### src/rtl/mdu_seq.sv
// mdu_seq: multiply/divide sequencer that owns HI/LO and stalls the pipeline on MDU hazards.
// Optional macro MDU_DIV0_BYPASS_EN resolves divide-by-zero locally instead of using the divider.
module mdu_seq #(
  parameter int unsigned MUL_LAT     = 2,
  parameter int unsigned DIV_TIMEOUT = 40
) (
  input  logic        clk,
  input  logic        reset,
  input  logic        op_valid,
  input  logic [2:0]  op,
  input  logic        rd_req,
  input  logic        rd_sel,
  input  logic [31:0] rs_data,
  input  logic [31:0] rt_data,
  output logic        pc_ena,
  output logic        busy,
  output logic [31:0] rd_data,
  output logic [31:0] hi,
  output logic [31:0] lo,
  output logic [31:0] mul_a,
  output logic [31:0] mul_b,
  output logic        mul_signed,
  input  logic [63:0] mul_z,
  output logic        div_start,
  output logic        div_signed,
  output logic [31:0] div_dividend,
  output logic [31:0] div_divisor,
  output logic        div_abort,
  input  logic        div_busy,
  input  logic        div_over,
  input  logic [31:0] div_q,
  input  logic [31:0] div_r,
  output logic        err
);

  localparam int unsigned CNT_W = 4;
  localparam int unsigned TO_W  = $clog2(DIV_TIMEOUT + 1);

  localparam logic [2:0] OP_MULT  = 3'd1;
  localparam logic [2:0] OP_MULTU = 3'd2;
  localparam logic [2:0] OP_DIV   = 3'd3;
  localparam logic [2:0] OP_DIVU  = 3'd4;
  localparam logic [2:0] OP_MTHI  = 3'd5;
  localparam logic [2:0] OP_MTLO  = 3'd6;

  typedef enum logic [1:0] {IDLE, MUL, DSTART, DWAIT} state_t;

  state_t            state;
  logic [CNT_W-1:0]  cnt;
  logic [TO_W-1:0]   tcnt;
  logic              op_hit;
  logic              accept;
  logic              div0_bypass;

  assign op_hit  = op_valid && (op != 3'd0) && (op != 3'd7);
  assign busy    = (state != IDLE);
  assign accept  = op_hit && !busy;
  assign pc_ena  = !(busy && (op_hit || rd_req));
  assign rd_data = rd_sel ? hi : lo;

`ifdef MDU_DIV0_BYPASS_EN
  assign div0_bypass = (rt_data == 32'd0);
`else
  assign div0_bypass = 1'b0;
`endif

  // Sequencer: accepts ops in IDLE, runs the multiplier hold or divider handshake, writes HI/LO.
  always_ff @(posedge clk or negedge reset) begin
    if (!reset) begin
      state        <= IDLE;
      cnt          <= '0;
      tcnt         <= '0;
      hi           <= '0;
      lo           <= '0;
      mul_a        <= '0;
      mul_b        <= '0;
      mul_signed   <= 1'b0;
      div_start    <= 1'b0;
      div_signed   <= 1'b0;
      div_dividend <= '0;
      div_divisor  <= '0;
      div_abort    <= 1'b0;
      err          <= 1'b0;
    end else begin
      div_start <= 1'b0;
      div_abort <= 1'b0;
      case (state)
        IDLE: begin
          if (accept) begin
            case (op)
              OP_MTHI: hi <= rs_data;
              OP_MTLO: lo <= rs_data;
              OP_MULT, OP_MULTU: begin
                mul_a      <= rs_data;
                mul_b      <= rt_data;
                mul_signed <= (op == OP_MULT);
                cnt        <= CNT_W'(MUL_LAT - 1);
                state      <= MUL;
              end
              OP_DIV, OP_DIVU: begin
                if (div0_bypass) begin
                  hi <= rs_data;
                  lo <= 32'hFFFF_FFFF;
                end else begin
                  div_dividend <= rs_data;
                  div_divisor  <= rt_data;
                  div_signed   <= (op == OP_DIV);
                  state        <= DSTART;
                end
              end
              default: ;
            endcase
          end
        end
        MUL: begin
          if (cnt == '0) begin
            {hi, lo} <= mul_z;
            state    <= IDLE;
          end else begin
            cnt <= cnt - CNT_W'(1);
          end
        end
        DSTART: begin
          // Wait for the divider to be free before issuing the single start pulse.
          if (!div_busy) begin
            div_start <= 1'b1;
            tcnt      <= '0;
            state     <= DWAIT;
          end
        end
        DWAIT: begin
          if (div_over) begin
            lo    <= div_q;
            hi    <= div_r;
            state <= IDLE;
          end else if (tcnt == TO_W'(DIV_TIMEOUT - 1)) begin
            div_abort <= 1'b1;
            err       <= 1'b1;
            state     <= IDLE;
          end else begin
            tcnt <= tcnt + TO_W'(1);
          end
        end
        default: state <= IDLE;
      endcase
    end
  end

endmodule
### config.mk
export PLATFORM = asap7
export DESIGN_NAME = mdu_seq
export DESIGN_NICKNAME = d
export VERILOG_FILES = /design/src/rtl/mdu_seq.sv
export SDC_FILE = /design/constraint.sdc
export NUM_CORES = 1
export LEC_CHECK = 0
export ABC_AREA = 1
export BUFFER_PORTS_ARGS = -buffer_cell BUFx4_ASAP7_75t_R
export CELL_PAD_IN_SITES_DETAIL_PLACEMENT = 0
export CELL_PAD_IN_SITES_GLOBAL_PLACEMENT = 1
export CORE_ASPECT_RATIO = 2
export CORE_MARGIN = 1.5
export CORE_UTILIZATION = 42
export CORNER = TC
export DETAILED_ROUTE_END_ITERATION = 10
export PLACE_DENSITY = 0.92
export SYNTH_ARGS = -nofsm -noshare
export SYNTH_HDL_FRONTEND = slang
export SYNTH_SLANG_ARGS = --single-unit
### constraint.sdc
# times in ps, capacitances in fF
create_clock -name clk -period 310 [get_ports clk]
set_input_delay 15.5 -clock clk [delete_from_list [all_inputs] [get_ports clk]]
set_output_delay 15.5 -clock clk [all_outputs]
set_load 5 [all_outputs]
Yosys cells after proc, flatten, opt, wreduce, memory -nomap -nowiden
Index checks and enable logic that the tools add are counted.
- logic and storage cells: 95
- input bits: 202
- register bits after elaboration: 209
- output and inout bits: 231
- add/subtract/negate cells: 2
- eq/ne operators: 23
- bitwise operators: 1
- muxes and demuxes: 31
- reduce and logical (&&, ||, !) cells: 24
- operators by type and width (operator ; count):
    32-bit 2-to-1 mux ; 9
    32-bit case mux with 3 select lines ; 2
    6-bit 2-to-1 mux ; 3
    5-bit AND reduction ; 3
    2-bit != test, second input constant ; 7
    4-bit 2-to-1 mux ; 3
    6-bit case mux with 2 select lines ; 1
    2-bit 2-to-1 mux ; 5
    3-bit equality test, second input constant ; 3
    3-bit AND reduction ; 3
    2-bit case mux with 4 select lines ; 1
    4-bit case mux with 2 select lines ; 1
    4-bit AND reduction ; 2
    6-bit by 1-bit adder with 6-bit output, second input constant ; 1
    3-bit by 2-bit equality test with 1-bit output, second input constant ; 2
    6-bit equality test, second input constant ; 1
    2-bit by 1-bit != test with 1-bit output, second input constant ; 3
    3-bit != test, second input constant ; 2
    2-bit nonzero test ; 3
    3-bit nonzero test ; 2
    1-bit 2-to-1 mux ; 5
    2-bit equality test, second input constant ; 2
    1-bit logical AND ; 4
    4-bit zero test ; 1
    other kinds (10) ; 12

Longest topological paths before layout
Gate-level depths: netlist of run 1.
- depth in word-level cells: 6
- mapped depth: 11
- mapped depth without buffers: 8

Worst setup path after synthesis of run 1
Ideal clock, no wire load.
- path type: reg2reg
- start: reg state[0]
- end: reg hi[0]
- library setup time: 21.7 ps
- buffers on the path: 3
- cell stages (with the launch flop): 10
- arrival: 259.1 ps
- period minus slack after synthesis: 280.8 ps
- required time: 288.3 ps
- setup slack: 29.2 ps
- path through: DFFASRHQNx1 > BUFx3 > INVx2 > NAND2x1 > OAI21x1 > AOI21x1 > BUFx12f > BUFx12f > NAND3x2 > NAND2x2
- word-level cells in the longest chain between the ends: 5
- elaborated cells between the ends (all ways): 13
- classes of those cells: eq/ne (6); mux (1); reduce/logical (6)
- RTL lines (element ; RTL line ; text):
    start, declared ; 48 ; state_t state;
    start signal, assigned ; 70 ; state <= IDLE;
    start signal, assigned ; 98 ; state <= MUL;
    start signal, assigned ; 108 ; state <= DSTART;
    2-bit nonzero test ; 56 ; assign busy = (state != IDLE);
    1-bit zero test ; 57 ; assign accept = op_hit && !busy;
    1-bit logical AND ; 57 ;
    2-bit != test (no line) ; -- ;
    5-bit AND reduction (no line) ; -- ;
    end signal, assigned ; 91 ; OP_MTHI: hi <= rs_data;
    end signal, assigned ; 102 ; hi <= rs_data;
    end signal, assigned ; 117 ; {hi, lo} <= mul_z;
    end, declared ; 18 ; output logic [31:0] hi,
Several ways; a longest one is shown, not always the timed one.
A chain may end at the register's enable or synchronous reset.

Worst setup path after layout of run 1
- start: reg state[0]
- end: reg hi[25]
Same word-level chain as after synthesis.

==> impl_metrics.yaml, run 1 <==
place:
  place_ws_ps: 13.2
  io_buffer_count: 432
  dp_hpwl_um: 4250
  gp_congestion: 0.591
global_route:
  m3_usage: 0.230
  use_m2: 0.230
  grt_max_degree: 79
  grt-ovfl-total: 0
  grt_pass1_wl_um: 8360
  grt_pass1_vias: 15000
  grt_most_used_layer: "M2"
  grt_use_total: 0.109
  use_m4: 0.0361
logic_synthesis:
  synth-async-reset-ratio: 1.00
  synthCells: 1362
  synth_area_per_cell_um2: 0.140
  post_synth_num_cell_types: 29
  synth_comb_area_leader: "simple AND/OR/NAND/NOR gates"
  yosys.area_share.adder: 0
  synth_xor_area_frac: 0.000843
  ys_ff_latch: 209
  synth_area_um2: 190
  ys.flop_type: "DFFASRHQNx1"
  synth_seq_area_share: 0.416
  synth_compound_area_frac: 0.146
  synth-simple-area-share: 0.331
  ys_warn_count: 1
power_and_ir_drop:
  p_leak_uw: 0.214
  irDropWorstVdd_uv: 7490
  power_density_nw_per_um2: 22600
final_layout:
  seq_area_um2: 79.2
  layout-drive-gt1-share: 0.435
  fillerInstances: 2174
  area_growth_syn_to_layout_pct: 43.6
  nets: 2462
  num_antenna_cells: 0
  multi_input_area_um2: 91.0
  fin_util: 0.607
sta:
  slew_headroom: 0.0914
  min_period_ps: 300
  rsz0062_at_grt: "yes"
  setup_viol: 0
  setup-tns-final_ps: 0
  drv_slew: 0
  fin_worst_skew_ps: 7.17
  fmax_mhz: 3330
  fin_ws_ps: 9.71
  min_period_over_period: 0.969
  hold_viol_final: 0
  worst_pin_slew_ps: 291
setup_path:
  arrival_ps: 360
  crit_type: "flip-flop to flip-flop"
  crit_path_end_kind: "flip-flop"
  cp_max_fo: 17
  worstPathRequired_ps: 369
  cp-start-kind: "flip-flop"
die:
  die-height_um: 33.1
  core_area_um2: 450
  initial_utilization: 0.423
  rows: 111
  io_pins: 433
  fp.dieW_um: 18.0
  fp.dieArea_um2: 597
routing:
  drc_errors: 0
  drt-initial-drc-count: 274
  post_drt_wl_per_cell_um: 2.22
  ant_nets: 0
  drt-total-wl_um: 5530
  first_pass_iters: 4
  drt-vias-per-instance: 6.27
  vias: 15600
clocking:
  path_clk_slew_ps: 21
  clkSinkCount: 209
  htreeDepth: 1
  numCtsBuffers: 12
  clock_path_buffers: 3
  clockRootBuffer: "BUFx8"
  clock_latency_ps: 81
  cts_tree: "built"
outcome:
  status: "finished clean"
min_path:
  min_path_type: "input port to flip-flop"
run:
  maxCapViolations: 0
[state kept, by name, indices dropped and copies added (netlist names), 2 cells and up]
name,count
cnt,4
div_divisor,32
hi,32
mul_b,32
state,2
tcnt,6
div_dividend,32
mul_a,32
lo,32
[cell usage after synthesis, types with 3 or more instances]
master,number,area [µm²]
AND2x2,98,8.57
AND3x1,66,5.77
AO21x1,108,9.45
AOI21x1,8,0.933
BUFx12f,12,3.15
BUFx2,46,3.35
BUFx3,20,1.75
BUFx4f,6,0.700
BUFx6f,8,1.17
DFFASRHQNx1,209,79.2
INVx1,218,9.54
INVx2,3,0.175
NAND2x1,109,9.54
NAND2x2,41,5.98
NAND3x1,29,4.65
NAND3x2,40,11.7
NOR2x1,111,9.71
NOR2x2,3,0.437
NOR3x1,3,0.481
OA21x2,5,0.510
OAI21x1,145,16.9
OR3x1,67,5.86
[report_power, final]
part | internal (µW) | switching, µW | total, µW | leakage, µW
registers | 1330 | 283 | 1610 | 0.0357
clock network | 283 | 276 | 559 | 0.00661
logic | 1680 | 2340 | 4020 | 0.171
[layout by cell type, fill, tap and decap left out, drive strengths merged]
master / netlist / layout
DFFASRHQN: 209 / 209
OR3: 67 / 67
BUF: 92 / 783
NOR2: 114 / 114
TIEHI: 1 / 209
NOR3: 3 / 3
OAI21: 145 / 145
NAND2: 150 / 150
AOI21: 8 / 8
NAND3: 69 / 69
AND2: 99 / 99
OA21: 5 / 5
INV: 223 / 225
XOR2: 1 / 1
OR5: 1 / 1
OR2: 1 / 1
AND3: 66 / 66
AO21: 108 / 108
[stage by stage]
stage | power [µW] | hold WS (ps) | area, µm² | cells
after floorplan | 4380 | -5.66 | 199 | 1570
after global placement | 5500 | 18.8 | 251 | 2219
after detailed placement | 5540 | 16.2 | 251 | 2219
after CTS | 6190 | 0.0768 | 272 | 2474
after global routing | 6390 | 0.264 | 273 | 2485
final | 6190 | 1.18 | 273 | 2485
[layer usage]
metal	routed length (µm)	vias up
M1	-	5795
M2	1860	8539
M5	274	0
M4	610	224
M6	0	0
M7	0	-
M3	2780	1028
[critical path, stage by stage (launching register included)]
cell	delay [ps]
DFFASRHQNx1	81
INVx2	25
BUFx3	36
AO21x2	32
BUFx6f	36
NAND3x2	21
NAND2x2	15
[cell families after synthesis]
group / count (synthesis)
XOR/XNOR: 1
AND/OR/NAND/NOR: 570
AO/OA/AOI/OAI: 266
other: 1
flip-flops: 209
buffers and inverters: 315
[final cells by class]
cell class	instances	area share
sequential	209	0.290
tap	222	0.0237
multi-input combinational	837	0.333
inverter	223	0.0362
clock inverter	2	0.000694
clock buffer	15	0.0150
timing repair buffer	768	0.268
tie	209	0.0335
[repair_timing]
action                     in CTS  in global routing
hold endpoints to repair      229                  4
hold buffers                  238                  4
setup endpoints to repair       0                 27
setup buffers                   0                  6
[final timing paths]
| kind | start | endpoint | slack, ps | cells past startpoint |
|---|---|---|---|---|
| worst max register to register | state[0] | hi[25] | 10 | 6 |
| max in group asynchronous | reset | div_divisor[2] | 187 | 6 |
| worst max-delay path | state[0] | hi[25] | 10 | 6 |
| worst min-delay path | rs_data[1] | mul_a[1] | 1 | 5 |
| min in group asynchronous | reset | lo[4] | 18 | 6 |
| worst min register to register | mul_a[22] | mul_a[22] | 55 | 1 |
Note: power is estimated with default switching activity, not from simulation.
==> inputs of run 2 (changes only) <==
==> config.mk (replaced) <==
export PLATFORM = asap7
export DESIGN_NAME = mdu_seq
export DESIGN_NICKNAME = d
export VERILOG_FILES = /design/src/rtl/mdu_seq.sv
export SDC_FILE = /design/constraint.sdc
export NUM_CORES = 1
export LEC_CHECK = 0
export ABC_AREA = 0
export BUFFER_PORTS_ARGS = -buffer_cell BUFx4_ASAP7_75t_R
export CELL_PAD_IN_SITES_DETAIL_PLACEMENT = 0
export CELL_PAD_IN_SITES_GLOBAL_PLACEMENT = 1
export CORE_ASPECT_RATIO = 2
export CORE_UTILIZATION = 40
export CORNER = TC
export DETAILED_ROUTE_END_ITERATION = 10
export PLACE_DENSITY = 0.91
export SYNTH_ARGS = -nofsm -noshare
export SYNTH_HDL_FRONTEND = slang
export SYNTH_SLANG_ARGS = --single-unit
==> impl_metrics.yaml, run 2 <==
sta:
  min_period_ps: 307
  setup_viol: 0
  drv_slew: 0
  rsz0062_at_grt: "yes"
  fmax_mhz: 3260
  worst_pin_slew_ps: 218
  slew_headroom: 0.318
  hold_viol_final: 0
  fin_worst_skew_ps: 5.88
  min_period_over_period: 0.989
min_path:
  min_path_type: "input port to flip-flop"
clocking:
  htreeDepth: 1
  clkSinkCount: 209
  path_clk_slew_ps: 18
  numCtsBuffers: 12
  clock_latency_ps: 82
  clockRootBuffer: "BUFx8"
  cts_tree: "built"
  clock_path_buffers: 3
routing:
  drt-initial-drc-count: 206
  m3WireLength_um: 2610
  routed-wl-m4_um: 633
  vias: 14200
  post_drt_wl_per_cell_um: 2.20
  drc_errors: 0
  wl_m2_um: 1640
  drt-total-wl_um: 5090
  first_pass_iters: 3
  ant_nets: 0
  drt-vias-per-instance: 6.14
global_route:
  grt_pass1_wl_um: 7510
  grt_use_total: 0.117
  grt_max_degree: 79
  grt_pass1_vias: 13600
  grt-ovfl-total: 0
logic_synthesis:
  synth_seq_area_share: 0.474
  yosys-top-cells-area: "DFFASRHQNx1, OA21x2, NAND2x1, AO21x1, AND2x2"
  synth-async-reset-ratio: 1.00
  post_synth_num_cell_types: 29
  synth_area_per_cell_um2: 0.133
  yosys.area.top_type: "DFFASRHQNx1"
  synth_common_cells: "OA21x2, INVx1, DFFASRHQNx1, NAND2x1, AO21x1"
  synthCells: 1253
  synth_area_um2: 167
  yosysTopAreaCellShare: 0.474
  ys_warn_count: 1
  ys.flop_type: "DFFASRHQNx1"
  ys_ff_latch: 209
  yosysMostFrequentCell: "OA21x2"
power_and_ir_drop:
  p_seq_frac: 0.277
  power_density_nw_per_um2: 23600
  irDropWorstVdd_uv: 7090
  p_int_uw: 3420
  swShare: 0.412
  p_leak_uw: 0.200
  pwr-share-clk: 0.097
  power.switching_uw: 2400
  combPwrFrac: 0.627
setup_path:
  arrival_ps: 371
  r2r_setup_slack_ps: 3
  cp-startpoint: "state[1]"
  cp_max_fo: 28
  cp-start-kind: "flip-flop"
  rr_worst_depth: 7
  crit_type: "flip-flop to flip-flop"
  crit_path_end_kind: "flip-flop"
  reg2reg_to: "hi[31]"
  cp_cell_sequence: "BUFx3 -> INVx2 -> NOR3x1 -> OR4x1 -> BUFx10 -> NAND2x1 -> OA21x2"
  cp_slowest_cell: "DFFASRHQNx1"
  crit_cells: 7
  cp_top_family: "simple AND/OR/NAND/NOR gates"
  r2r-start: "state[1]"
  slowest_delay_ps: 78
  crit_buf_inv: 3
  endpoint: "hi[31]"
  worstPathRequired_ps: 374
die:
  core_area_um2: 413
  initial_utilization: 0.405
  fp.dieW_um: 16.4
  fp.dieArea_um2: 508
  die-height_um: 30.9
  rows: 106
  io_pins: 433
final_layout:
  fin_util: 0.596
  num_antenna_cells: 0
  layout_common_cells: "BUFx4, OA21x2, BUFx2"
  area_growth_syn_to_layout_pct: 47.2
  layout_commonest_cell: "BUFx4"
  nets: 2295
  stdcell_count: 2311
  fillerInstances: 2073
  layout-drive-gt1-share: 0.537
place:
  gp_congestion: 0.582
  dp.cells: 2061
  dp_hpwl_um: 3750
  io_buffer_count: 432
outcome:
  status: "finished clean"
run:
  maxCapViolations: 0
[run 2: kinds of logic after synthesis]
group	after synthesis	share of synthesized area
buffers and inverters	291	0.102
xor gates and xnor gates	1	0.000960
DFF	209	0.474
AOI/OAI and AO/OA	385	0.227
other	1	0.000262
and+or+nand+nor	366	0.196
[run 2: cell type report]
class	instances	area [µm²]	area share
inverters	213	9.33	0.0380
clock buffers	17	4.08	0.0166
repair buffers	696	66.3	0.270
clock inverters	3	0.569	0.00231
flip-flops and latches	209	79.2	0.322
multi-input cells	752	71.0	0.289
well taps	212	6.18	0.0251
tie cells	209	9.14	0.0372
[run 2: power groups by stage]
| stage | logic [µW] | registers, µW | clock network [µW] |
|---|---|---|---|
| CTS | 3590 | 1610 | 569 |
| detailed placement | 3470 | 1630 | 0 |
| global route | 3780 | 1630 | 590 |
| global placement | 3440 | 1630 | 0 |
| floorplan | 2550 | 1590 | 0 |
| finish | 3640 | 1610 | 561 |
[run 2: worst min-delay path by stage]
| stage | start | end | slack [ps] | cells after the start |
|---|---|---|---|---|
| floorplan | reset | cnt[0] | -6 | 0 |
| global placement | reset | div_dividend[15] | 33 | 1 |
| detailed placement | reset | div_dividend[15] | 33 | 1 |
| CTS | div_q[13] | lo[13] | 0.004 | 4 |
| global route | div_r[14] | hi[14] | 0.1 | 4 |
| finish | div_q[9] | lo[9] | 3 | 4 |
[run 2: what timing repair did]
action	4_1_cts	5_1_grt
cloned	0	3
hold endpoints to repair	243	15
pin swaps	0	5
setup buffers	2	5
hold buffers	205	15
endpoints found under the setup margin	24	51
[run 2: per-layer routing]
metal	up-vias	part of all wire	global-route usage
M2	7688	0.32	0.240
M4	195	0.12	0.0446
M5	2	0.040	0.0314
M3	942	0.51	0.252
M6	0	0	0
M1	5369	-	-
M7	-	0	0
[run 2: tightest hold or removal path: stages]
cell    delay [ps]
BUFx4           22
AO21x1          19
OA21x2          22
OA21x2          22
[run 2: metrics by stage]
step | power (µW) | hold slack, ps | instance area, µm² | TNS (ps) | worst slack (ps)
3_5_place_dp | 5100 | 32.9 | 223 | -0.176 | -0.176
3_3_place_gp | 5070 | 32.7 | 223 | 0 | 4.09
2_1_floorplan | 4130 | -5.66 | 176 | 0 | 33.1
4_1_cts | 5770 | 0.00425 | 243 | 0 | 4.09
6_report | 5810 | 2.95 | 246 | 0 | 3.34
5_1_grt | 6000 | 0.145 | 246 | -36.3 | -4.63
==> inputs of run 3 (changes only) <==
--- a/config.mk
+++ b/config.mk
@@ -10,10 +10,11 @@
 export CELL_PAD_IN_SITES_DETAIL_PLACEMENT = 0
 export CELL_PAD_IN_SITES_GLOBAL_PLACEMENT = 1
 export CORE_ASPECT_RATIO = 2
-export CORE_UTILIZATION = 40
+export CORE_UTILIZATION = 36
 export CORNER = TC
 export DETAILED_ROUTE_END_ITERATION = 10
-export PLACE_DENSITY = 0.91
+export PLACE_DENSITY = 0.87
+export SLEW_MARGIN = 0
 export SYNTH_ARGS = -nofsm -noshare
 export SYNTH_HDL_FRONTEND = slang
 export SYNTH_SLANG_ARGS = --single-unit
==> constraint.sdc (replaced) <==
# times in ps, capacitances in fF
create_clock -name clk -period 277 [get_ports clk]
set_input_delay 13.85 -clock clk [delete_from_list [all_inputs] [get_ports clk]]
set_output_delay 13.85 -clock clk [all_outputs]
set_load 5 [all_outputs]
==> impl_metrics.yaml, run 3 (synthesis results as in run 2) <==
setup_path:
  arrival_ps: 364
  cp_top_family: "buffers and inverters"
  slowest_delay_ps: 75
  crit_path_frequent_cell: "BUFx6f"
  cp_slowest_cell: "DFFASRHQNx1"
  cp-start-kind: "flip-flop"
  rr_worst_depth: 8
  crit_type: "flip-flop to flip-flop"
  worstPathRequired_ps: 339
  cp_cell_sequence: "BUFx6f -> BUFx6f -> OA21x2 -> OR4x2 -> BUFx6f -> BUFx12f -> NAND2x2 -> OA21x2"
  r2r-start: "state[0]"
  crit_buf_inv: 4
  reg2reg_to: "lo[13]"
  crit_path_end_kind: "flip-flop"
  cp_max_fo: 5
  r2r_setup_slack_ps: -25
final_layout:
  layout_common_cells: "BUFx4, OA21x2, BUFx2"
  num_antenna_cells: 0
  area_growth_syn_to_layout_pct: 59.6
  layout_commonest_cell: "BUFx4"
  nets: 2389
  stdcell_count: 2415
  layout-drive-gt1-share: 0.596
global_route:
  grt-ovfl-total: 0
  grt_pass1_vias: 14000
  grt_max_degree: 56
  grt_use_total: 0.116
  grt_pass1_wl_um: 8120
power_and_ir_drop:
  power_density_nw_per_um2: 26400
  swShare: 0.410
  power.switching_uw: 2880
  irDropWorstVdd_uv: 10100
  pwr-share-clk: 0.092
  p_leak_uw: 0.238
  p_seq_frac: 0.265
  combPwrFrac: 0.644
  p_int_uw: 4150
routing:
  post_drt_wl_per_cell_um: 2.37
  drt-total-wl_um: 5720
  drt-vias-per-instance: 6.19
  first_pass_iters: 4
  ant_nets: 0
  drc_errors: 0
  drt-initial-drc-count: 173
  vias: 15000
die:
  core_area_um2: 459
  rows: 112
  die-height_um: 32.5
  fp.dieArea_um2: 559
  initial_utilization: 0.364
  io_pins: 433
  fp.dieW_um: 17.2
place:
  dp_hpwl_um: 3940
  dp.cells: 2099
  gp_congestion: 0.590
  io_buffer_count: 432
min_path:
  min_to: "hi[2]"
  min_from: "div_r[2]"
  holdPathStages: 4
  min_path_type: "input port to flip-flop"
clocking:
  cts_tree: "built"
  clockRootBuffer: "BUFx8"
  path_clk_slew_ps: 22
  htreeDepth: 1
  clock_path_buffers: 3
  numCtsBuffers: 12
  clock_latency_ps: 81
  clkSinkCount: 209
sta:
  drv_slew: 0
  rsz0062_at_grt: "yes"
  fmax_mhz: 3320
  min_period_over_period: 1.09
  fin_ws_ps: -24.7
  hold_viol_final: 0
  min_period_ps: 302
  setup_viol: 189
  setup-tns-final_ps: -2370
  fin_worst_skew_ps: 7.14
  worst_pin_slew_ps: 132
  slew_headroom: 0.587
outcome:
  status: "finished, violations left"
  violations: "setup timing"
run:
  maxCapViolations: 0
[run 3: changes by cell type in the layout (fill, tap and decap cells not counted), moves of 6 or more]
cell	previous run	this run
AND2x2	127	108
AND2x4	2	21
BUFx12f	3	32
BUFx2	221	227
BUFx3	20	48
BUFx6f	12	37
NAND2x1	162	83
NAND2x2	4	83
[run 3: how the worst max path moves through the flow]
| stage | startpoint | depth (start not counted) | to |
|---|---|---|---|
| finish | state[0] | 8 | lo[13] |
| global route | state[1] | 7 | hi[28] |
| CTS | state[0] | 8 | lo[13] |
| detailed placement | state[0] | 7 | cnt[1] |
| global placement | state[0] | 6 | cnt[0] |
| floorplan | cnt[0] | 7 | hi[0] |
[run 3: through the flow]
| step | area [µm²] | util | total power (µW) | hold WS [ps] | setup slack [ps] |
|---|---|---|---|---|---|
| 2_1_floorplan | 176 | - | 4620 | -7.31 | 0.131 |
| 3_3_place_gp | 226 | 0.492 | 5730 | 39.1 | -17.7 |
| 3_5_place_dp | 226 | 0.492 | 5760 | 38.5 | -30.2 |
| 4_1_cts | 254 | 0.554 | 6800 | 0.0750 | -17.2 |
| 5_1_grt | 266 | 0.581 | 7230 | 0.0223 | -28.9 |
| 6_report | 266 | 0.581 | 7030 | 3.02 | -24.7 |
[run 3: area by class of cell]
cell class	count	area [µm²]
flip-flops and latches	209	79.2
clock inverters	1	0.102
repair buffers	789	80.4
inverters	213	9.37
fillers	2261	192
clock buffers	17	4.42
multi-input cells	753	77.3
well taps	224	6.53
tie cells	209	9.14
[run 3: power groups by stage]
stage / combinational [µW] / sequential (µW) / clock, µW
after floorplan: 2850 / 1770 / 0
after global placement: 3910 / 1810 / 0
after detailed placement: 3940 / 1820 / 0
after CTS: 4330 / 1810 / 649
after global routing: 4680 / 1880 / 672
final: 4520 / 1860 / 644
[run 3: repair_timing]
item,CTS,global route
hold buffers,202,24
hold endpoints to repair,198,24
endpoints found under the setup margin,199,203
setup buffers,25,17
pin swaps,3,19
gates cloned,19,18
[run 3: worst reg2reg max path, stage delays in order (launching register included)]
cell and delay (ps):
DFFASRHQNx1 75, BUFx6f 29, BUFx6f 17, OA21x2 17, OR4x2 53, BUFx6f 28
BUFx12f 23, NAND2x2 18, OA21x2 23
[run 3: metal layers]
metal / wire (µm) / vias to the layer above / share of wire / global-route usage
M2: 1850 / 8063 / 0.32 / 0.235
M1: - / 5555 / - / -
M6: 0 / 0 / 0 / 0
M3: 3000 / 1128 / 0.52 / 0.258
M5: 220 / 0 / 0.038 / 0.0279
M4: 656 / 207 / 0.11 / 0.0412
M7: 0 / - / 0 / 0
